The PDK used here is ASAP7 with modified .lib files: the timing, capacitance and power values were changed, while the .lef, .gds and wire RC files are unchanged. All results below are for the modified .lib, and differ from what the original PDK gives.

**config.mk**
```make
export PLATFORM = asap7
export DESIGN_NAME = urv_rf_write_sched
export DESIGN_NICKNAME = d
export VERILOG_FILES = /design/src/rtl/urv_rf_write_sched_pkg.sv /design/src/rtl/urv_rf_scoreboard.sv /design/src/rtl/urv_rf_write_sched.sv
export SDC_FILE = /design/constraint.sdc
export NUM_CORES = 1
export LEC_CHECK = 0
export BC_NLDM_LIB_FILES = /design/modified/asap7sc7p5t_AO_RVT_FF_nldm_211120.lib /design/modified/asap7sc7p5t_INVBUF_RVT_FF_nldm_220122.lib /design/modified/asap7sc7p5t_OA_RVT_FF_nldm_211120.lib /design/modified/asap7sc7p5t_SIMPLE_RVT_FF_nldm_211120.lib /design/modified/asap7sc7p5t_SEQ_RVT_FF_nldm_220123.lib
export BUFFER_PORTS_ARGS = -buffer_cell BUFx3_ASAP7_75t_R
export CORE_MARGIN = 1.5
export CORE_UTILIZATION = 46
export CORNER = BC
export CTS_CLUSTER_DIAMETER = 15
export DETAILED_ROUTE_END_ITERATION = 7
export HOLD_SLACK_MARGIN = 5.0
export PLACE_DENSITY = 0.85
export SYNTH_ARGS = -nofsm -noshare
export SYNTH_HDL_FRONTEND = slang
export SYNTH_SLANG_ARGS = --single-unit
```
**constraint.sdc**
```tcl
# times in ps, capacitances in fF
create_clock -name clk_i -period 226 [get_ports clk_i]
set_clock_uncertainty 5 [all_clocks]
set_input_delay 33.9 -clock clk_i [delete_from_list [all_inputs] [get_ports clk_i]]
set_output_delay 33.9 -clock clk_i [all_outputs]
set_load 2 [all_outputs]
```
**src/rtl/urv_rf_write_sched_pkg.sv**
```systemverilog
// Shared types and constants for the register-file write scheduler.
package urv_rf_write_sched_pkg;

    localparam int REG_IDX_W        = 5;
    localparam int STARVE_LIMIT_DEF = 4;

    typedef logic [REG_IDX_W-1:0] reg_idx_t;

    typedef enum logic [1:0] {
        DBG_IDLE = 2'd0,
        DBG_WAIT = 2'd1,
        DBG_ACK  = 2'd2
    } dbg_state_e;

endpackage

```
**src/rtl/urv_rf_scoreboard.sv**
```systemverilog
// Pending-write scoreboard for divider destinations; x0 is never pending.
module urv_rf_scoreboard
    import urv_rf_write_sched_pkg::*;
(
    input  logic     clk_i,
    input  logic     rst_i,
    input  logic     set_en,
    input  reg_idx_t set_idx,
    input  logic     clr_en,
    input  reg_idx_t clr_idx,
    input  reg_idx_t rs1,
    input  reg_idx_t rs2,
    input  reg_idx_t rd,
    output logic     hazard
);

    logic [31:0] pending;

    // A set to the same index as a simultaneous clear takes precedence.
    always_ff @(posedge clk_i) begin
        if (rst_i) begin
            pending <= '0;
        end else begin
            for (int i = 1; i < 32; i++) begin
                if (set_en && (set_idx == reg_idx_t'(i)))
                    pending[i] <= 1'b1;
                else if (clr_en && (clr_idx == reg_idx_t'(i)))
                    pending[i] <= 1'b0;
            end
        end
    end

    assign hazard = ((rs1 != '0) && pending[rs1]) ||
                    ((rs2 != '0) && pending[rs2]) ||
                    ((rd  != '0) && pending[rd]);

endmodule

```
**src/rtl/urv_rf_write_sched.sv**
```systemverilog
// Arbitrates the single register-file write port between pipeline, divider and debug,
// and tracks divider hazards and starvation.
module urv_rf_write_sched
    import urv_rf_write_sched_pkg::*;
#(
    parameter int STARVE_LIMIT = STARVE_LIMIT_DEF
) (
    input  logic        clk_i,
    input  logic        rst_i,
    input  logic [4:0]  w_rd_i,
    input  logic [31:0] w_rd_value_i,
    input  logic        w_rd_store_i,
    input  logic        div_issue_i,
    input  logic [4:0]  div_rd_i,
    input  logic        div_valid_i,
    input  logic [31:0] div_value_i,
    output logic        div_ready_o,
    input  logic        dbg_req_i,
    input  logic [4:0]  dbg_rd_i,
    input  logic [31:0] dbg_value_i,
    output logic        dbg_ack_o,
    input  logic [4:0]  d_rs1_i,
    input  logic [4:0]  d_rs2_i,
    input  logic [4:0]  d_rd_i,
    input  logic        d_is_div_i,
    output logic        d_stall_o,
    output logic        x_stall_req_o,
    output logic [4:0]  rf_rd_o,
    output logic [31:0] rf_rd_value_o,
    output logic        rf_rd_store_o
);

    logic       div_busy;
    reg_idx_t   div_rd;
    logic [2:0] starve_cnt;
    dbg_state_e dbg_state;
    logic       dbg_ack_q;
    logic       div_ready;
    logic       dbg_grant;
    logic       sb_hazard;

    assign div_ready = div_valid_i & ~w_rd_store_i & div_busy;
    assign dbg_grant = (dbg_state == DBG_WAIT) & dbg_req_i & ~w_rd_store_i & ~div_ready;

    // A new issue in the same cycle as the old result retires keeps the divider busy.
    always_ff @(posedge clk_i) begin
        if (rst_i) begin
            div_busy <= 1'b0;
            div_rd   <= '0;
        end else if (div_issue_i) begin
            div_busy <= 1'b1;
            div_rd   <= div_rd_i;
        end else if (div_ready) begin
            div_busy <= 1'b0;
        end
    end

    always_ff @(posedge clk_i) begin
        if (rst_i)
            starve_cnt <= '0;
        else if (div_ready)
            starve_cnt <= '0;
        else if (div_valid_i && (starve_cnt != 3'd7))
            starve_cnt <= starve_cnt + 3'd1;
    end

    always_ff @(posedge clk_i) begin
        if (rst_i) begin
            dbg_state <= DBG_IDLE;
            dbg_ack_q <= 1'b0;
        end else begin
            dbg_ack_q <= 1'b0;
            case (dbg_state)
                DBG_IDLE: if (dbg_req_i) dbg_state <= DBG_WAIT;
                DBG_WAIT: begin
                    if (!dbg_req_i) begin
                        dbg_state <= DBG_IDLE;
                    end else if (dbg_grant) begin
                        dbg_state <= DBG_ACK;
                        dbg_ack_q <= 1'b1;
                    end
                end
                DBG_ACK:  dbg_state <= DBG_IDLE;
                default:  dbg_state <= DBG_IDLE;
            endcase
        end
    end

    urv_rf_scoreboard u_scoreboard (
        .clk_i   (clk_i),
        .rst_i   (rst_i),
        .set_en  (div_issue_i && (div_rd_i != '0)),
        .set_idx (div_rd_i),
        .clr_en  (div_ready),
        .clr_idx (div_rd),
        .rs1     (d_rs1_i),
        .rs2     (d_rs2_i),
        .rd      (d_rd_i),
        .hazard  (sb_hazard)
    );

    // Writes to x0 never raise the strobe; outputs are forced quiet while reset is held.
    always_comb begin
        rf_rd_o       = '0;
        rf_rd_value_o = '0;
        rf_rd_store_o = 1'b0;
        if (!rst_i) begin
            if (w_rd_store_i) begin
                rf_rd_o       = w_rd_i;
                rf_rd_value_o = w_rd_value_i;
                rf_rd_store_o = (w_rd_i != '0);
            end else if (div_ready) begin
                if (div_rd != '0) begin
                    rf_rd_o       = div_rd;
                    rf_rd_value_o = div_value_i;
                    rf_rd_store_o = 1'b1;
                end
            end else if (dbg_grant && (dbg_rd_i != '0)) begin
                rf_rd_o       = dbg_rd_i;
                rf_rd_value_o = dbg_value_i;
                rf_rd_store_o = 1'b1;
            end
        end
    end

    assign div_ready_o   = div_ready & ~rst_i;
    assign dbg_ack_o     = dbg_ack_q & ~rst_i;
    assign d_stall_o     = ~rst_i & (sb_hazard | (d_is_div_i & div_busy & ~div_ready));
    assign x_stall_req_o = ~rst_i & (int'(starve_cnt) >= STARVE_LIMIT);

endmodule

```
**asap7_excerpts/config.mk**
```make
# Some lines of asap7/config.mk
# A value set with ?= is a default, which the design's own settings replace.
export DONT_USE_CELLS          = *x1p*_ASAP7* *xp*_ASAP7*
export DONT_USE_CELLS          += SDF* ICG*
export IO_PLACER_H             ?= M4
export IO_PLACER_V             ?= M5
export PLACE_DENSITY ?= 0.60
export MIN_ROUTING_LAYER       ?= M2
export MIN_CLK_ROUTING_LAYER   ?= M4
export MAX_ROUTING_LAYER       ?= M7
```
**asap7_excerpts/tech.lef**
```lef
# Some lines of asap7/lef/asap7_tech_1x_201209.lef
LAYER M1
  TYPE ROUTING ;
  DIRECTION VERTICAL ;
  PITCH 0.036 ;
  WIDTH 0.018 ;
END M1
LAYER M2
  TYPE ROUTING ;
  DIRECTION HORIZONTAL ;
  WIDTH 0.018 ;
  PITCH 0.045 0.036 ;
END M2
LAYER M3
  TYPE ROUTING ;
  DIRECTION VERTICAL ;
  PITCH 0.036 ;
  WIDTH 0.018 ;
END M3
LAYER M4
  TYPE ROUTING ;
  DIRECTION HORIZONTAL ;
  PITCH 0.048 ;
  WIDTH 0.024 ;
END M4
LAYER M5
  TYPE ROUTING ;
  DIRECTION VERTICAL ;
  PITCH 0.048 ;
  WIDTH 0.024 ;
END M5
LAYER M6
  TYPE ROUTING ;
  DIRECTION HORIZONTAL ;
  PITCH 0.064 ;
  WIDTH 0.032 ;
END M6
LAYER M7
  TYPE ROUTING ;
  DIRECTION VERTICAL ;
  PITCH 0.064 ;
  WIDTH 0.032 ;
  TYPE ROUTING ;
  DIRECTION VERTICAL ;
END M7
# Some lines of asap7/lef/asap7sc7p5t_28_R_1x_220121a.lef
SITE asap7sc7p5t
  CLASS CORE ;
  SIZE 0.054 BY 0.270 ;
END asap7sc7p5t
```
**asap7_excerpts/setRC.tcl**
```tcl
# Some lines of asap7/setRC.tcl
# kohm/um and fF/um, for estimates until the routed wires are extracted.
set_layer_rc -layer M2 -resistance 4.62311E-02 -capacitance 1.84542E-01
set_layer_rc -layer M3 -resistance 3.63251E-02 -capacitance 1.53955E-01
set_layer_rc -layer M4 -resistance 2.03083E-02 -capacitance 1.89434E-01
set_layer_rc -layer M5 -resistance 1.93005E-02 -capacitance 1.71593E-01
set_layer_rc -layer M6 -resistance 1.18619E-02 -capacitance 1.76146E-01
set_layer_rc -layer M7 -resistance 1.25311E-02 -capacitance 1.47030E-01
set_wire_rc -signal -resistance 3.23151E-02 -capacitance 1.73323E-01
set_wire_rc -clock -resistance 5.13971E-02 -capacitance 1.44549E-01
```
**asap7_excerpts/modified/cells.lib**
```liberty
/* Modified .lib (not the original ASAP7 values) */
/* Excerpt of the modified library that the flow read. Cells: for some kinds of gate, the type with
   the most instances after synthesis of the first run. Some cells of the worst setup path after
   layout of the first run are included. Some of that path's arcs have their delay table, with only
   the index points near the path's slews and loads. Of an arc's conditions, only those that set its
   delay on the path are kept. The other tables are samples, cut to their first index points. Units
   and nominal conditions, the same in each file, are given once. Everything else is left out. */
/* /design/modified/asap7sc7p5t_AO_RVT_FF_nldm_211120.lib (modified) */
library (asap7sc7p5t_AO_RVT_FF_nldm_211120) {
  delay_model : table_lookup;
  capacitive_load_unit (1,ff);
  leakage_power_unit : "1pW";
  time_unit : "1ps";
  voltage_unit : "1V";
  nom_voltage : 0.77;
  lu_table_template (delay_template_7x7_x1) {
    variable_1 : input_net_transition;
    variable_2 : total_output_net_capacitance;
  }
  cell (AO21x1_ASAP7_75t_R) {
    area : 0.08748;
    leakage_power () {
      value : 77.9143;
    }
    pin (Y) {
      direction : output;
      function : "(A1 * A2) + (B)";
    }
    pin (A1) {
      direction : input;
      capacitance : 0.688209;
    }
    pin (A2) {
      direction : input;
      capacitance : 0.703932;
    }
    pin (B) {
      direction : input;
      capacitance : 0.704254;
    }
  }
  cell (AO33x2_ASAP7_75t_R) {
    area : 0.1458;
    pin (Y) {
      direction : output;
      function : "(A1 * A2 * A3) + (B1 * B2 * B3)";
      timing () {
        related_pin : "B2";
        timing_sense : positive_unate;
        timing_type : combinational;
        when : "(A1 * A2 * !A3 * B1 * B3)";
        cell_fall (delay_template_7x7_x1) {
          index_1 ("5, 10");
          index_2 ("1.44, 2.88, 5.76");
          values ( \
            "25.7411, 28.4575, 32.7738", \
            "27.0752, 29.8021, 34.151" \
          );
        }
      }
    }
    pin (A1) {
      direction : input;
      capacitance : 0.605896;
    }
    pin (A2) {
      direction : input;
      capacitance : 0.534432;
    }
    pin (A3) {
      direction : input;
      capacitance : 0.571525;
    }
    pin (B1) {
      direction : input;
      capacitance : 0.643091;
    }
    pin (B2) {
      direction : input;
      capacitance : 0.578412;
    }
    pin (B3) {
      direction : input;
      capacitance : 0.602146;
    }
  }
}
/* /design/modified/asap7sc7p5t_INVBUF_RVT_FF_nldm_220122.lib (modified) */
library (asap7sc7p5t_INVBUF_RVT_FF_nldm_211120) {
  lu_table_template (delay_template_7x7_x1) {
    variable_1 : input_net_transition;
    variable_2 : total_output_net_capacitance;
  }
  cell (BUFx2_ASAP7_75t_R) {
    area : 0.0729;
    leakage_power () {
      value : 75.6714;
    }
    pin (Y) {
      direction : output;
      function : "A";
    }
    pin (A) {
      direction : input;
      capacitance : 0.663598;
    }
  }
  cell (BUFx3_ASAP7_75t_R) {
    area : 0.08748;
    pin (Y) {
      direction : output;
      function : "A";
      timing () {
        related_pin : "A";
        timing_sense : positive_unate;
        timing_type : combinational;
        cell_fall (delay_template_7x7_x1) {
          index_1 ("5, 10");
          index_2 ("1.44, 2.88, 5.76");
          values ( \
            "13.7581, 15.5778, 18.6474", \
            "15.5818, 17.4029, 20.4648" \
          );
        }
      }
    }
    pin (A) {
      direction : input;
      capacitance : 0.79754;
    }
  }
  cell (INVx1_ASAP7_75t_R) {
    area : 0.04374;
    leakage_power () {
      value : 27.7238;
    }
    pin (Y) {
      direction : output;
      function : "!A";
      timing () {
        related_pin : "A";
        timing_sense : negative_unate;
        timing_type : combinational;
        cell_rise (delay_template_7x7_x1) {
          index_1 ("5, 10, 20");
          index_2 ("0.72, 1.44");
          values ( \
            "5.0451, 6.96343", \
            "6.48081, 8.59696", \
            "8.51261, 11.3235" \
          );
        }
      }
    }
    pin (A) {
      direction : input;
      capacitance : 0.656367;
    }
  }
}
/* /design/modified/asap7sc7p5t_OA_RVT_FF_nldm_211120.lib (modified) */
library (asap7sc7p5t_OA_RVT_FF_nldm_211120) {
  lu_table_template (delay_template_7x7_x1) {
    variable_1 : input_net_transition;
    variable_2 : total_output_net_capacitance;
  }
  power_lut_template (power_template_7x7_x1) {
    variable_1 : input_transition_time;
    variable_2 : total_output_net_capacitance;
  }
  cell (OA211x2_ASAP7_75t_R) {
    area : 0.11664;
    leakage_power () {
      value : 73.6129;
    }
    pin (Y) {
      direction : output;
      function : "(A1 * B * C) + (A2 * B * C)";
      internal_power () {
        related_pin : "C";
        when : "(!A1 * A2 * B)";
        rise_power (power_template_7x7_x1) {
          index_1 ("5, 10");
          index_2 ("1.44, 2.88");
          values ( \
            "0.135448, 0.138989", \
            "0.134192, 0.137613" \
          );
        }
      }
    }
    pin (A1) {
      direction : input;
      capacitance : 0.524931;
    }
    pin (A2) {
      direction : input;
      capacitance : 0.553306;
    }
    pin (B) {
      direction : input;
      capacitance : 0.423906;
    }
    pin (C) {
      direction : input;
      capacitance : 0.433843;
    }
  }
  cell (OA31x2_ASAP7_75t_R) {
    area : 0.2187;
    pin (Y) {
      direction : output;
      function : "(A1 * B1) + (A2 * B1) + (A3 * B1)";
      timing () {
        related_pin : "A3";
        timing_sense : positive_unate;
        timing_type : combinational;
        cell_fall (delay_template_7x7_x1) {
          index_1 ("10, 20");
          index_2 ("1.44, 2.88");
          values ( \
            "20.3342, 23.2112", \
            "23.4633, 26.3291" \
          );
        }
      }
    }
    pin (A1) {
      direction : input;
      capacitance : 0.947553;
    }
    pin (A2) {
      direction : input;
      capacitance : 0.951731;
    }
    pin (A3) {
      direction : input;
      capacitance : 1.12393;
    }
    pin (B1) {
      direction : input;
      capacitance : 0.539479;
    }
  }
}
/* /design/modified/asap7sc7p5t_SIMPLE_RVT_FF_nldm_211120.lib (modified) */
library (asap7sc7p5t_SIMPLE_RVT_FF_nldm_250407) {
  lu_table_template (delay_template_7x7) {
    variable_1 : input_net_transition;
    variable_2 : total_output_net_capacitance;
  }
  power_lut_template (power_template_7x7) {
    variable_1 : input_transition_time;
    variable_2 : total_output_net_capacitance;
  }
  cell (AND2x2_ASAP7_75t_R) {
    area : 0.08748;
    cell_leakage_power : 93.2173;
    leakage_power () {
      value : 93.2173;
    }
    pin (Y) {
      direction : output;
      function : "(A * B)";
      timing () {
        related_pin : "A";
        timing_sense : positive_unate;
        timing_type : combinational;
        cell_rise (delay_template_7x7) {
          index_1 ("5, 10, 20");
          index_2 ("1.44, 2.88, 5.76");
          values ( \
            "14.953, 17.5134, 21.9301", \
            "15.9511, 18.509, 22.9199", \
            "17.7323, 20.3038, 24.7278" \
          );
        }
      }
    }
    pin (A) {
      direction : input;
      capacitance : 0.520285;
    }
    pin (B) {
      direction : input;
      capacitance : 0.53085;
    }
  }
  cell (NAND2x1_ASAP7_75t_R) {
    area : 0.08748;
    cell_leakage_power : 93.4692;
    leakage_power () {
      value : 93.4692;
    }
    pin (Y) {
      direction : output;
      function : "(!A) + (!B)";
      timing () {
        related_pin : "B";
        timing_sense : negative_unate;
        timing_type : combinational;
        cell_fall (delay_template_7x7) {
          index_1 ("20, 40");
          index_2 ("0.72, 1.44");
          values ( \
            "6.84909, 9.06239", \
            "8.2026, 11.1729" \
          );
        }
      }
      internal_power () {
        related_pin : "B";
        rise_power (power_template_7x7) {
          index_1 ("5, 10, 20");
          index_2 ("0.72, 1.44");
          values ( \
            "0.173525, 0.189719", \
            "0.158265, 0.172315", \
            "0.15287, 0.161275" \
          );
        }
      }
    }
    pin (A) {
      direction : input;
      capacitance : 0.841604;
    }
    pin (B) {
      direction : input;
      capacitance : 0.842829;
    }
  }
  cell (NOR2x1_ASAP7_75t_R) {
    area : 0.08748;
    cell_leakage_power : 39.9094;
    leakage_power () {
      value : 39.9094;
    }
    pin (Y) {
      direction : output;
      function : "(!A * !B)";
      timing () {
        related_pin : "A";
        timing_sense : negative_unate;
        timing_type : combinational;
        cell_rise (delay_template_7x7) {
          index_1 ("5, 10");
          index_2 ("0.72, 1.44, 2.88");
          values ( \
            "5.62883, 7.19599, 10.2612", \
            "6.63989, 8.25707, 11.3376" \
          );
        }
      }
    }
    pin (A) {
      direction : input;
      capacitance : 0.871552;
    }
    pin (B) {
      direction : input;
      capacitance : 0.883352;
    }
  }
  cell (OR3x1_ASAP7_75t_R) {
    area : 0.08748;
    cell_leakage_power : 65.526;
    leakage_power () {
      value : 65.526;
    }
    pin (Y) {
      direction : output;
      function : "(A) + (B) + (C)";
      timing () {
        related_pin : "C";
        timing_sense : positive_unate;
        timing_type : combinational;
        cell_fall (delay_template_7x7) {
          index_1 ("10, 20");
          index_2 ("0.72, 1.44, 2.88");
          values ( \
            "19.8072, 22.2707, 26.3585", \
            "21.4418, 23.8939, 27.9837" \
          );
        }
      }
    }
    pin (A) {
      direction : input;
      capacitance : 0.53603;
    }
    pin (B) {
      direction : input;
      capacitance : 0.502813;
    }
    pin (C) {
      direction : input;
      capacitance : 0.52994;
    }
  }
}
/* /design/modified/asap7sc7p5t_SEQ_RVT_FF_nldm_220123.lib (modified) */
library (asap7sc7p5t_SEQ_RVT_FF_nldm_220123) {
  lu_table_template (delay_template_7x7) {
    variable_1 : input_net_transition;
    variable_2 : total_output_net_capacitance;
  }
  power_lut_template (passive_power_template_7x1) {
    variable_1 : input_transition_time;
  }
  cell (DFFHQNx1_ASAP7_75t_R) {
    area : 0.2916;
    leakage_power () {
      value : 201.935;
    }
    pin (QN) {
      direction : output;
      function : "IQN";
      timing () {
        related_pin : "CLK";
        timing_sense : non_unate;
        timing_type : rising_edge;
        cell_rise (delay_template_7x7) {
          index_1 ("10, 20, 40, 80");
          index_2 ("1.44, 2.88, 5.76");
          values ( \
            "36.6883, 41.8686, 50.5488", \
            "39.1638, 44.3372, 52.9994", \
            "42.6901, 47.8617, 56.5228", \
            "47.2726, 52.4452, 61.1077" \
          );
        }
      }
    }
    pin (CLK) {
      direction : input;
      capacitance : 0.51157;
      internal_power () {
        when : "(!D * !QN)";
        fall_power (passive_power_template_7x1) {
          index_1 ("5, 10, 20");
          values ( \
            "0.649645, 0.644401, 0.639734" \
          );
        }
      }
    }
    pin (D) {
      direction : input;
      capacitance : 0.608923;
    }
    ff (IQN,IQNN) {
      clocked_on : "CLK";
      next_state : "!D";
    }
  }
}
```
Results with the modified .lib:
# Word level (Yosys, flattened, before mapping)
# Index checks and enable logic that the tools add are counted.
[totals]
out_inout_bits = 42
memories = 0
ramBits = 0
in_bits = 133
reg_bits = 43
word_cells = 327
romBits = 0
latch_bits = 0
[op_classes]
reduce_logical = 113
bitwise_logic = 17
eq_ne = 66
mul = 0
n_div = 0
muxes = 90
magnitude_cmp = 4
shift = 0
addsub = 1
[op_table]
columns = ["op", "n"]
rows = [
  ["equality test 5 bit, second input constant", 32],
  ["two-way mux 32 bit", 5],
  ["equality test 5 x 4 -> 1 bit, second input constant", 16],
  ["two-way mux 1 bit", 73],
  ["logical AND 1 bit", 68],
  ["nonzero test 2 bit", 32],
  ["equality test 5 x 3 -> 1 bit, second input constant", 8],
  ["nonzero test 5 bit", 7],
  ["two-way mux 5 bit", 5],
  ["equality test 5 x 2 -> 1 bit, second input constant", 4],
  ["< comparator 5 x 6 -> 1 bit, second input constant", 3],
  ["binary-select mux 1 bit (select 5 bit)", 3],
  ["bitwise AND 1 bit", 11],
  ["equality test 5 x 1 -> 1 bit, second input constant", 2],
  ["two-way mux 2 bit", 3],
  ["inequality test 3 bit, second input constant", 2],
  ["inverter 1 bit", 5],
  ["case mux 2 bit (2 select lines)", 1],
  ["adder 3 x 1 -> 3 bit, second input constant", 1],
  [">= comparator 3 bit, second input constant", 1],
  ["OR reduction 3 bit", 1],
  ["equality test 2 x 1 -> 1 bit, second input constant", 1],
  ["zero test 2 bit", 1],
  ["logical OR 1 bit", 2],
  ["4 further kinds", 4],
]

# Longest topological paths before layout
# Gate-level depths: netlist of the first run.
[logic_depth]
ltp_word = 10
mapped_depth = 8

# Hierarchy
# Synthesis of the first run repeated with hierarchy kept, for this count alone.
[hier_totals]
hier_cells = 570
hier_area_um2 = 60.536
[modules_own_cells]
columns = ["mod", "cells_each", "area_per_inst_um2", "seq_area_each_um2", "n_inst"]
rows = [
  ["urv_rf_scoreboard", 341, 36.800, 9.040, 1],
  ["urv_rf_write_sched", 229, 23.736, 3.499, 1],
]

# Worst setup path before layout of the first run
# Ideal clock, no wire load.
[synth_timing]
kind = "input-to-output"
start = "input d_rs2_i[2]"
end = "output d_stall_o"
path_buffers = 2
required_time_ps = 187.1
slack_ps = -1.1
path_stages = 7
arrival_ps = 188.2
cell_sequence = "BUFx3 > BUFx6f > OA211x2 > OA21x2 > OA211x2 > OR4x1 > OA31x2"
[synth_between]
elab_chain_cells = 7
elab_cells_between_ends = 8
classes_between = "2 x mux; 2 x bitwise; 4 x reduce/logical"
[synth_rtl]
columns = ["item", "line", "rtl"]
rows = [
  ["from (decl)", "urv_rf_write_sched.sv:23", "input logic [4:0] d_rs2_i,"],
  ["binary-select mux 1 bit (select 5 bit)", "urv_rf_scoreboard.sv:34", "((rs2 != '0) && pending[rs2]) ||"],
  ["two-way mux 1 bit (implied by the code)", "urv_rf_scoreboard.sv:34", ""],
  ["logical AND 1 bit *", "urv_rf_scoreboard.sv:34", ""],
  ["logical OR 1 bit *", "urv_rf_scoreboard.sv:33", "assign hazard = ((rs1 != '0) && pending[rs1]) ||"],
  ["logical OR 1 bit *", "urv_rf_scoreboard.sv:34", ""],
  ["bitwise OR 1 bit *", "urv_rf_write_sched.sv:128", "assign d_stall_o = ~rst_i & (sb_hazard | (d_is_div_i & div_busy & ~div_ready));"],
  ["bitwise AND 1 bit *", "urv_rf_write_sched.sv:128", ""],
  ["to (decl)", "urv_rf_write_sched.sv:26", "output logic d_stall_o,"],
]
# Every way passes the cells marked *; elsewhere a longest branch is shown, timed or not. The select of a mux whose other input is x is not followed.

# Worst setup path in the final report of the first run
[layout_timing]
start = "register u_scoreboard.pending[13]"
end = "output d_stall_o"
[layout_between]
elab_chain_cells = 7
elab_cells_between_ends = 13
classes_between = "6 x mux; 2 x bitwise; 5 x reduce/logical"
[layout_rtl]
columns = ["item", "line", "rtl"]
rows = [
  ["from (decl)", "urv_rf_scoreboard.sv:17", "logic [31:0] pending;"],
  ["from (signal assigned)", "urv_rf_scoreboard.sv:22", "pending <= '0;"],
  ["from (signal, indexed assignment)", "urv_rf_scoreboard.sv:26", "pending[i] <= 1'b1;"],
  ["from (signal, indexed assignment)", "urv_rf_scoreboard.sv:28", "pending[i] <= 1'b0;"],
  ["binary-select mux 1 bit (select 5 bit) (on tied branches)", "urv_rf_scoreboard.sv:33, urv_rf_scoreboard.sv:34", ""],
  ["two-way mux 1 bit (on tied branches)", "urv_rf_scoreboard.sv:33, urv_rf_scoreboard.sv:34", ""],
  ["logical AND 1 bit (on tied branches)", "urv_rf_scoreboard.sv:33, urv_rf_scoreboard.sv:34", ""],
  ["logical OR 1 bit", "urv_rf_scoreboard.sv:33", ""],
  ["logical OR 1 bit *", "urv_rf_scoreboard.sv:34", ""],
  ["bitwise OR 1 bit *", "urv_rf_write_sched.sv:128", ""],
  ["bitwise AND 1 bit *", "urv_rf_write_sched.sv:128", ""],
]
# Marked as above.

# Use of the excerpt's cells after synthesis of the first run
[synth_cell_usage]
columns = ["cell", "n", "area_um2"]
rows = [
  ["NAND2x1", 56, 4.899],
  ["AND2x2", 53, 4.636],
  ["INVx1", 50, 2.187],
  ["OA211x2", 48, 5.599],
  ["DFFHQNx1", 43, 12.539],
  ["AO21x1", 37, 3.237],
  ["OR3x1", 32, 2.799],
  ["BUFx2", 25, 1.822],
  ["NOR2x1", 19, 1.662],
  ["BUFx3", 5, 0.437],
  ["AO33x2", 2, 0.292],
  ["OA31x2", 1, 0.219],
  ["types not in the excerpt (14)", 124, 16.228],
  ["all cells", 495, 56.556],
]

# Worst setup path after layout of the first run, arc by arc
# Extracted parasitics: loads include the wires, and delays are computed at the effective capacitance, not at the whole load.
[layout_launch]
kind = "reg-to-output"
launch_clk_at_ps = 49.0
[layout_path_arcs]
columns = ["cell", "arc", "edge_in_out", "wire_delay_in_ps", "input_transition_ps", "load_cap_fF", "cell_delay_ps", "t_out_ps"]
rows = [
  ["DFFHQNx1", "CLK->QN", "rise->rise", 0.0, 21.5, 4.29, 48.7, 97.7],
  ["NAND2x1", "B->Y", "rise->fall", 0.4, 33.2, 0.54, 7.1, 105.2],
  ["OA211x2", "C->Y", "fall->fall", 0.0, 9.3, 0.66, 30.6, 135.8],
  ["OR3x1", "C->Y", "fall->fall", 0.1, 10.4, 0.86, 20.3, 156.2],
  ["AO33x2", "B2->Y", "fall->fall", 0.1, 9.4, 0.98, 26.0, 182.3],
  ["OR5x1", "A->Y", "fall->fall", 0.1, 9.0, 1.40, 27.4, 209.9],
  ["OA31x2", "A3->Y", "fall->fall", 0.1, 14.5, 0.84, 20.5, 230.6],
  ["BUFx3", "A->Y", "fall->fall", 0.0, 9.9, 2.19, 16.4, 247.0],
]
[layout_capture]
arrival_ps = 247.2
required_time_ps = 187.1
slack_ps = -60.1

Results with the modified .lib:
==> metrics list, run 1 <==
- Run status: finished with violations
- Failing checks: negative setup slack
- Worst hold path cell count: 3
- In the post-route analysis, the smallest setup slack over all paths is -60.1 ps.
- 175 I/O pins were placed.
* Grt total ovfl: 0
* Worst ir drop on vdd: 4.13 mV
* Element type at the critical path end: output port
- Netlist area before placement: 56.6 µm²
- Final Routed Wirelength: approximately 1900 µm
* RD Place Congestion: 0.638
- Count of unique library cells instantiated by Yosys: 26
- Worst-case reg-to-reg path depth: 8
- The post-route netlist has ~56% of its cells at a drive strength greater than 1.
* Synthesized instance count: 495
- The number of pins exceeding their max-slew limit in the final report was 0.
* Total power: approximately 0.75 mW
- The final critical path takes up 127% of the cycle.
- Final Critical Period: approximately 290 ps
- The clock reaches the later pin of the worst-skew pair after between 40 and 50 ps.
- DRC violations left: 0
- Layout net count: roughly 830
- Part of the Yosys area used for sequential elements: ~22%
* Post-Route Utilization: around two thirds
* Hold WS: 5.95 ps
* Total track usage: 11.2%
* Warnings, synthesis: 1
- The worst register-to-register path has a setup slack of around 57 ps.
- The count of buffers added on input and output ports is between 150 and 200.
- FMAX: 3490 MHz
- The die is 14.1 µm tall.
- The first global-routing pass estimated approximately 2900 µm of wire.
- For this design the static power due to leakage is 53.8 nW.
* Type of element launching the critical path: flip-flop
- The wire-length estimate of the detail-placed layout is approximately 1600 µm.
- After detailed routing, the average wire length per cell comes to 2.49 µm.
- Post-detailed-route count of antenna-violating nets: 0
- The clock net in this run drives a total of between 40 and 50 sinks.
- CTS clk-pin slew, worst paths: roughly 21 ps
- Relative to the synthesized area, the layout overhead comes to 39.0%.
- Sequential cell area in the final layout: 12.5 µm²
* Total vias in the final route: about 6000
- Final count of negative-setup-slack endpoints: 39
- In the final layout, the multi-input gates occupy 39.2 µm².
* Data arrival time of the critical path: 247 ps
- Floorplan row count: 40
* Non-filler instance count after layout: a little under 800
- Of all nets on the critical path, the largest fanout is 4.
- The clock tree synthesis step divided the H-tree into 2 levels.
- Clock tree from TritonCTS: built
- DRC violation total after the first TritonRoute iteration: 126
- Least-Margin Pin Slew: 87.5 ps
* Pin count of the biggest net entering global routing: 35
* Largest buffer count on any clock path: 2
* Number of global-route vias before repair: 5690
- The die covers 198 µm².
* Synthesized flop and latch total: 43
- Setup repair after global routing could not meet its margin everywhere.
- Number of filler cells placed in the layout: 618
- Root Buffer Master: BUFx4_ASAP7_75t_R
- Clock buffers created by TritonCTS: 5
- Worst min-delay path category: in -> reg
* Reported max-cap violation count: 0
- Critical Setup Path Class: reg -> out
- The pre-antenna-repair detailed-routing pass consisted of 4 iterations.
- When the netlist entered floorplanning its net count stood at 628.
* Antenna Cells: 0
- Share of async-settable or async-resettable flops after synthesis: 0%
- Total negative setup slack: -1793 ps
- Via density: 7.71
- At the worst endpoint, the required time is 187 ps.
- Mean post-synth cell area: about 0.11 µm²
- Total power per unit cell area: between 9000 and 10000 mW/mm²
* Cells after DPL: approximately 760
- Worst slew margin relative to its limit: 72.7%
- The number of hold violations in the final report is 0.
- The floorplan step set the die width to 14.1 µm.
* Placeable core region: 120 µm²
- Starting Density: 47.3%
- Dominant synthesized flop cell: DFFHQNx1_ASAP7_75t_R
flip-flops by register name, summed over array words and instances (netlist names):
register              count
starve_cnt                3
u_scoreboard.pending     31
dbg_state                 2
dbg_ack_q                 1
div_busy                  1
div_rd                    5
metrics by stage:
step | worst slack, ps | area (µm²)
2_1_floorplan | 0.639 | 56.6
3_3_place_gp | -31.7 | 74.9
3_5_place_dp | -33.4 | 74.9
4_1_cts | -58.4 | 78.0
5_1_grt | -64.2 | 78.6
6_report | -60.1 | 78.6
power breakdown:
part / internal (mW) / leakage [nW] / switching (mW) / total [mW]
Sequential: 0.261 / 9.44 / 0.00572 / 0.267
Clock: 0.0915 / 0.675 / 0.0959 / 0.187
Combinational: 0.159 / 43.7 / 0.136 / 0.295
Total: 0.511 / 53.8 / 0.238 / 0.749
metal layers:
metal	wire (µm)	global-route usage (%)	vias up
M1	-	-	2240
M2	575	22.3	3041
M3	882	21.7	562
M4	296	5.65	145
M5	178	5.33	0
M6	0	0	0
M7	0	0	-
cell type report:
class                           count  share of cell area (%)
Clock buffer                        7                    1.13
Clock inverter                      1                  0.0927
Inverter                           51                    2.87
Multi-Input combinational cell    365                    49.8
Sequential cell                    43                    15.9
Tap cell                           80                    2.97
Timing Repair Buffer              230                    27.2
layout by cell type (no fill, tap or decap), types with 2 or more instances in the layout:
cell / Yosys / routed
NAND2x1_ASAP7_75t_R: 56 / 55
AOI21x1_ASAP7_75t_R: 31 / 31
BUFx6f_ASAP7_75t_R: 5 / 23
AND2x4_ASAP7_75t_R: 0 / 9
OR3x1_ASAP7_75t_R: 32 / 32
BUFx2_ASAP7_75t_R: 25 / 7
BUFx3_ASAP7_75t_R: 5 / 200
AO221x1_ASAP7_75t_R: 4 / 4
DFFHQNx1_ASAP7_75t_R: 43 / 43
OR5x1_ASAP7_75t_R: 3 / 3
AO32x1_ASAP7_75t_R: 2 / 2
OR4x1_ASAP7_75t_R: 17 / 17
BUFx4_ASAP7_75t_R: 0 / 5
INVx2_ASAP7_75t_R: 1 / 2
INVx1_ASAP7_75t_R: 50 / 49
AO222x2_ASAP7_75t_R: 36 / 36
NOR2x1_ASAP7_75t_R: 19 / 18
AND3x1_ASAP7_75t_R: 6 / 6
AND2x2_ASAP7_75t_R: 53 / 44
OA21x2_ASAP7_75t_R: 9 / 9
OA211x2_ASAP7_75t_R: 48 / 48
AND4x1_ASAP7_75t_R: 7 / 7
AO33x2_ASAP7_75t_R: 2 / 2
AO21x1_ASAP7_75t_R: 37 / 37
worst max-delay path, cell delays in order (launching register included):
cell and delay, ps:
DFFHQNx1_ASAP7_75t_R 49, NAND2x1_ASAP7_75t_R 7, OA211x2_ASAP7_75t_R 31, OR3x1_ASAP7_75t_R 20
AO33x2_ASAP7_75t_R 26, OR5x1_ASAP7_75t_R 27, OA31x2_ASAP7_75t_R 21, BUFx3_ASAP7_75t_R 16
repair_timing:
action | in CTS | in global routing
hold buffers | 7 | 0
pin swaps | 36 | 4
cloned | 2 | 0
setup endpoints to repair | 39 | 39
resized for setup | 26 | 15
setup buffers | 4 | 0
endpoints found under the hold margin | 13 | 0
cell families after synthesis:
kind of cell           after synthesis  share of synthesized area [%]
buffers and inverters               87                           9.72
AOI/OAI and AO/OA                  171                           37.3
DFF                                 43                           22.2
and+or+nand+nor                    194                           30.8
Yosys cell counts (2+ instances only):
cell type             number  area (µm²)
INVx1_ASAP7_75t_R         50        2.19
AND2x2_ASAP7_75t_R        53        4.64
OR3x1_ASAP7_75t_R         32        2.80
NAND2x1_ASAP7_75t_R       56        4.90
OR5x1_ASAP7_75t_R          3       0.350
AO32x1_ASAP7_75t_R         2       0.233
AO33x2_ASAP7_75t_R         2       0.292
OR4x1_ASAP7_75t_R         17        1.74
OA211x2_ASAP7_75t_R       48        5.60
AO21x1_ASAP7_75t_R        37        3.24
AND4x1_ASAP7_75t_R         7       0.714
AO222x2_ASAP7_75t_R       36        6.30
BUFx6f_ASAP7_75t_R         5       0.729
NOR2x1_ASAP7_75t_R        19        1.66
BUFx3_ASAP7_75t_R          5       0.437
DFFHQNx1_ASAP7_75t_R      43        12.5
AOI21x1_ASAP7_75t_R       31        3.62
BUFx2_ASAP7_75t_R         25        1.82
AO221x1_ASAP7_75t_R        4       0.583
AND3x1_ASAP7_75t_R         6       0.525
OA21x2_ASAP7_75t_R         9       0.919
final timing paths:
path | start | endpoint
worst max register to register | div_busy$_SDFFE_PP0P_ | u_scoreboard.pending[9]$_SDFFE_PP0P_
worst min-delay path | dbg_req_i | dbg_state[0]$_SDFFE_PP0P_
worst max-delay path | u_scoreboard.pending[13]$_SDFFE_PP0P_ | d_stall_o
worst min register to register | dbg_state[1]$_SDFFE_PP0P_ | dbg_state[0]$_SDFFE_PP0P_
Power figures use the tool's default switching activity.
==> run 2, diff against run 1 <==
Settings changed: CORE_UTILIZATION 46 to 47, PLACE_DENSITY 0.85 to 0.86, SYNTH_HIERARCHICAL set to 1, SYNTH_MINIMUM_KEEP_SIZE set to 0.
Results with the modified .lib:
==> run 2 against run 1 <==
The flow still finishes with violations (negative setup slack). Worst hold slack better by 1.3 ps. Utilization down 0.59 points. Total power up 0.19%. Register-to-register slack worse by 6 ps. Non-clock buffer count down 9. Flip-flop and latch count unchanged. Synthesized cell count up 15%. Clock-buffer cell count unchanged. Global-route usage down 0.34 points. Critical endpoint unchanged.
==> metrics list, run 2 <==
- Run status: finished with violations
- The final reports fail on negative setup slack.
- The actual transition at the worst max-transition pin is 112 ps (+24.8 ps).
- The worst register-to-register path begins at div_busy$_SDFFE_PP0P_.
* End of the worst register-to-register path: u_scoreboard/pending[6]$_SDFFE_PP0P_
- Via density: 7.43 (-3.5%)
- The effective utilization at floorplan is 48.5% (+1.1 points).
- Non-filler instance count after layout: 845 (+8.8%)
* Layout area overhead: 34.5%
- The via count of the first global-routing pass is 5825 (+2.4%).
* Worst-case reg-to-reg path depth: 7 (-1)
- The die area came to 206 µm² (+3.7%).
- Largest buffer count on any clock path: 2 (unchanged)
* Cells after DPL: 815 (+7.7%)
- The portion of synthesized cell area occupied by the leading cell type was 20.7% (-1.5 points).
- The die boundary width is 14.3 µm (+1.9%).
- Final cycle utilization of the critical path: 134% (+7.6 points)
* Part of the Yosys area used for sequential elements: 20.7% (-1.5 points)
- I/O Buffers: 174 (unchanged)
* Element type at the critical path end: output port
* Clock latency on the worst-skew pair: 49 ps (about the same)
- Internal Pwr Total: 0.506 mW (-1.0%)
- After synthesis, the cell types taking the most area are DFFHQNx1_ASAP7_75t_R, OA21x2_ASAP7_75t_R, OA211x2_ASAP7_75t_R.
- Top layer used by detailed routing: M5
* Number of nets in the synthesized netlist: 703 (+12%)
* Amount of wire on M4 after detailed routing: 316 µm (+6.8%)
* Data required time at the worst endpoint: 187 ps (about the same)
- Total track usage: 10.9% (-0.34 points)
- The switching part of the total power was 32.6% (+0.84 points).
* I/O pins: 175 (unchanged)
- Worst hold path cell count: 2 (-1)
- Type of element launching the critical path: flip-flop
* HPWL Detailed: 1540 µm (-3.1%)
- The wire length after detailed routing was 1930 µm (unchanged).
- The iteration-0 DRC count of the detailed router came to 157 (+25%).
- The M3 layer wire length in the routed design came to 898 µm (+1.8%).
* Count of unique library cells instantiated by Yosys: 26 (unchanged)
* Max FFs per register: 31 (unchanged)
* Sequential cell fraction of total power: 35.6% (about the same)
* Worst ir drop on vdd: 3.86 mV (-6.5%)
- Setup repair after global routing could not meet its margin everywhere.
- The number of pins exceeding their max-slew limit in the final report is 0 (unchanged).
- TritonCTS built the clock tree.
- # H-tree levels: 2 (unchanged)
- Critical Setup Path Class: reg -> out
- The number of register bits inferred by synthesis is 43 (unchanged).
- The vertical die dimension was 14.3 µm (+1.9%).
* Most frequent cell after synthesis: OA21x2_ASAP7_75t_R
- Total power: 0.751 mW (+0.19%)
- The average routed wire per standard cell was 2.29 µm (-8.0%).
- The count of nets after finishing is 895 (+8.0%).
- Total vias in the final route: 6282 (+4.9%)
* Area of placed instances: 77.6 µm² (+3.5%)
- Root Buffer Master: BUFx4_ASAP7_75t_R
- Mean post-synth cell area: 0.106 µm² (-7.0%)
- The synthesis warning total came to 33 (+32).
- The number of buffers added by the clock tree synthesis step is 5 (unchanged).
- The data arrival time at the worst-slack endpoint was 264 ps (+17 ps).
- The worst hold path begins at div_issue_i.
- Reported max-cap violation count: 0 (unchanged)
- The first-pass GRT wire length is 2970 µm (+3.6%).
- In this run the worst hold path is classified as in -> reg.
* Final Worst Setup Slack: -77.2 ps (-17.1 ps)
- Number of filler cells placed in the layout: 661 (+7.0%)
- The worst max-slew margin expressed relative to the limit was 64.9% (-7.7 points).
* Combinational power share: 39.4% (about the same)
- Register with the most flip-flops: u_scoreboard/pending
- The cell area after technology mapping was 60.5 µm² (+7.0%).
- Share of async-settable or async-resettable flops after synthesis: 0% (unchanged)
- Total power per unit cell area: 9220 mW/mm² (-3.3%)
* Initial DRT Pass Iterations: 4 (unchanged)
* Final design instance area without fill: 81.4 µm² (+3.6%)
- Worst-path fanout max: 4 (unchanged)
- FMAX: 3300 MHz (-5.6%)
- The final critical-path required period is 303 ps (+17.1 ps).
- Registers with the highest flip-flop counts: u_scoreboard/pending: 31 flops, div_rd: 5 flops, starve_cnt: 3 flops
- The portion of total power attributed to the clock network came to 25.0% (about the same).
* Dominant synthesized flop cell: DFFHQNx1_ASAP7_75t_R
- Hold EP: div_busy$_SDFFE_PP0P_
- The total number of placement rows is 41 (+2.5%).
- Grt total ovfl: 0 (unchanged)
- Commonest non-fill, non-tap cell in the layout: BUFx3_ASAP7_75t_R
* Net switching power of the design: 0.244 mW (+2.8%)
- The weighted congestion at the end of routability-driven global placement came to 0.584 (-8.5%).
- Share of layout cells above drive strength 1: 54.3% (-2.0 points)
* R2r setup slk: 51 ps (-6 ps)
* M2 wire length: 596 µm (+3.7%)
- Pin count of the biggest net entering global routing: 38 (+8.6%)
* Cell types with the highest counts after synthesis: OA21x2_ASAP7_75t_R, AO21x1_ASAP7_75t_R, INVx1_ASAP7_75t_R
* Most frequent cells in the layout: BUFx3_ASAP7_75t_R, OA21x2_ASAP7_75t_R, AO21x1_ASAP7_75t_R, INVx1_ASAP7_75t_R, NAND2x1_ASAP7_75t_R
- Final number of hold-violating endpoints: 0 (unchanged)
* Post-detailed-route count of antenna-violating nets: 0 (unchanged)
- Library cell occupying the most area in the post-synthesis netlist: DFFHQNx1_ASAP7_75t_R
- Hold WS: 7.24 ps (+1.29 ps)
- The static leakage power was 53.1 nW (-1.2%).
* Final count of negative-setup-slack endpoints: 39 (unchanged)
* Synthesized instance count: 570 (+15%)
* Sink Count: 43 (unchanged)
* Antenna Cells: 0 (unchanged)
- The post-detailed-route DRC marker count came to 0 (unchanged).
- Placeable core region: 125 µm² (+4.5%)
- CTS clk-pin slew, worst paths: 23 ps (+2 ps)
## run 2: cell count changes in the layout (fill, tap and decap cells not counted), moves of 10 or more
cell,previous run,this run
OA21x2_ASAP7_75t_R,9,94
AND3x1_ASAP7_75t_R,6,41
AO21x1_ASAP7_75t_R,37,69
AO222x2_ASAP7_75t_R,36,7
AND2x2_ASAP7_75t_R,44,18
AOI21x1_ASAP7_75t_R,31,10
NOR2x1_ASAP7_75t_R,18,32
OR4x1_ASAP7_75t_R,17,4
INVx1_ASAP7_75t_R,49,59
## run 2: worst max path at each step
stage,endpoint,from,cells past startpoint
6_report,d_stall_o,u_scoreboard/pending[31]$_SDFFE_PP0P_,9
4_1_cts,d_stall_o,u_scoreboard/pending[11]$_SDFFE_PP0P_,9
3_5_place_dp,d_stall_o,d_rs1_i[0],9
2_1_floorplan,d_stall_o,d_rd_i[0],9
5_1_grt,d_stall_o,u_scoreboard/pending[11]$_SDFFE_PP0P_,9
3_3_place_gp,d_stall_o,d_rs1_i[0],10
## run 2: final cells by class
type / instances / area [µm²] / area share, %
tap: 82 / 2.39 / 2.94
timing repair buffer: 221 / 20.1 / 24.7
inverter: 60 / 2.64 / 3.24
clock inverter: 1 / 0.0729 / 0.0895
sequential: 43 / 12.5 / 15.4
clock buffer: 7 / 0.889 / 1.09
multi-input combinational: 431 / 42.7 / 52.5
## run 2: critical path, stage by stage (launching register included)
cell	delay, ps
DFFHQNx1_ASAP7_75t_R	49
NAND2x1_ASAP7_75t_R	7
OA211x2_ASAP7_75t_R	32
OA21x2_ASAP7_75t_R	19
OA21x2_ASAP7_75t_R	18
OR3x1_ASAP7_75t_R	19
AO221x1_ASAP7_75t_R	23
AO21x1_ASAP7_75t_R	16
AND2x2_ASAP7_75t_R	14
BUFx3_ASAP7_75t_R	15
## run 2: kinds of logic after synthesis
group,share of synthesized area [%]
AO/OA/AOI/OAI,42.2
AND/OR/NAND/NOR,27.6
buffers and inverters,9.42
flip-flops,20.7
## run 2: power by group through the flow
stage	Clock [mW]	Combinational, mW	Sequential (mW)
2_1_floorplan	0	0.164	0.276
3_3_place_gp	0	0.276	0.277
3_5_place_dp	0	0.280	0.277
4_1_cts	0.188	0.290	0.267
5_1_grt	0.197	0.307	0.268
6_report	0.188	0.296	0.267
## run 2: per-layer routing
layer	vias up	GRT usage [%]
M1	2420	-
M2	3152	21.9
M3	591	21.2
M4	119	5.83
M5	0	4.42
M6	0	0
M7	-	0
## run 2: through the flow
stage	util, %	worst slack (ps)	TNS, ps
6_report	65.2	-77.2	-1359
5_1_grt	65.2	-80.9	-1571
4_1_cts	64.6	-73.8	-1461
3_5_place_dp	62.1	-48.5	-48.5
3_3_place_gp	62.1	-47.3	-47.3
2_1_floorplan	-	0.662	0
## run 2: repair_timing
action,CTS,global route
resized for setup,19,7
pin swaps,38,6
hold buffers,8,0
hold endpoints to repair,8,0
setup buffers,5,1
setup endpoints to repair,40,39
cloned,7,1
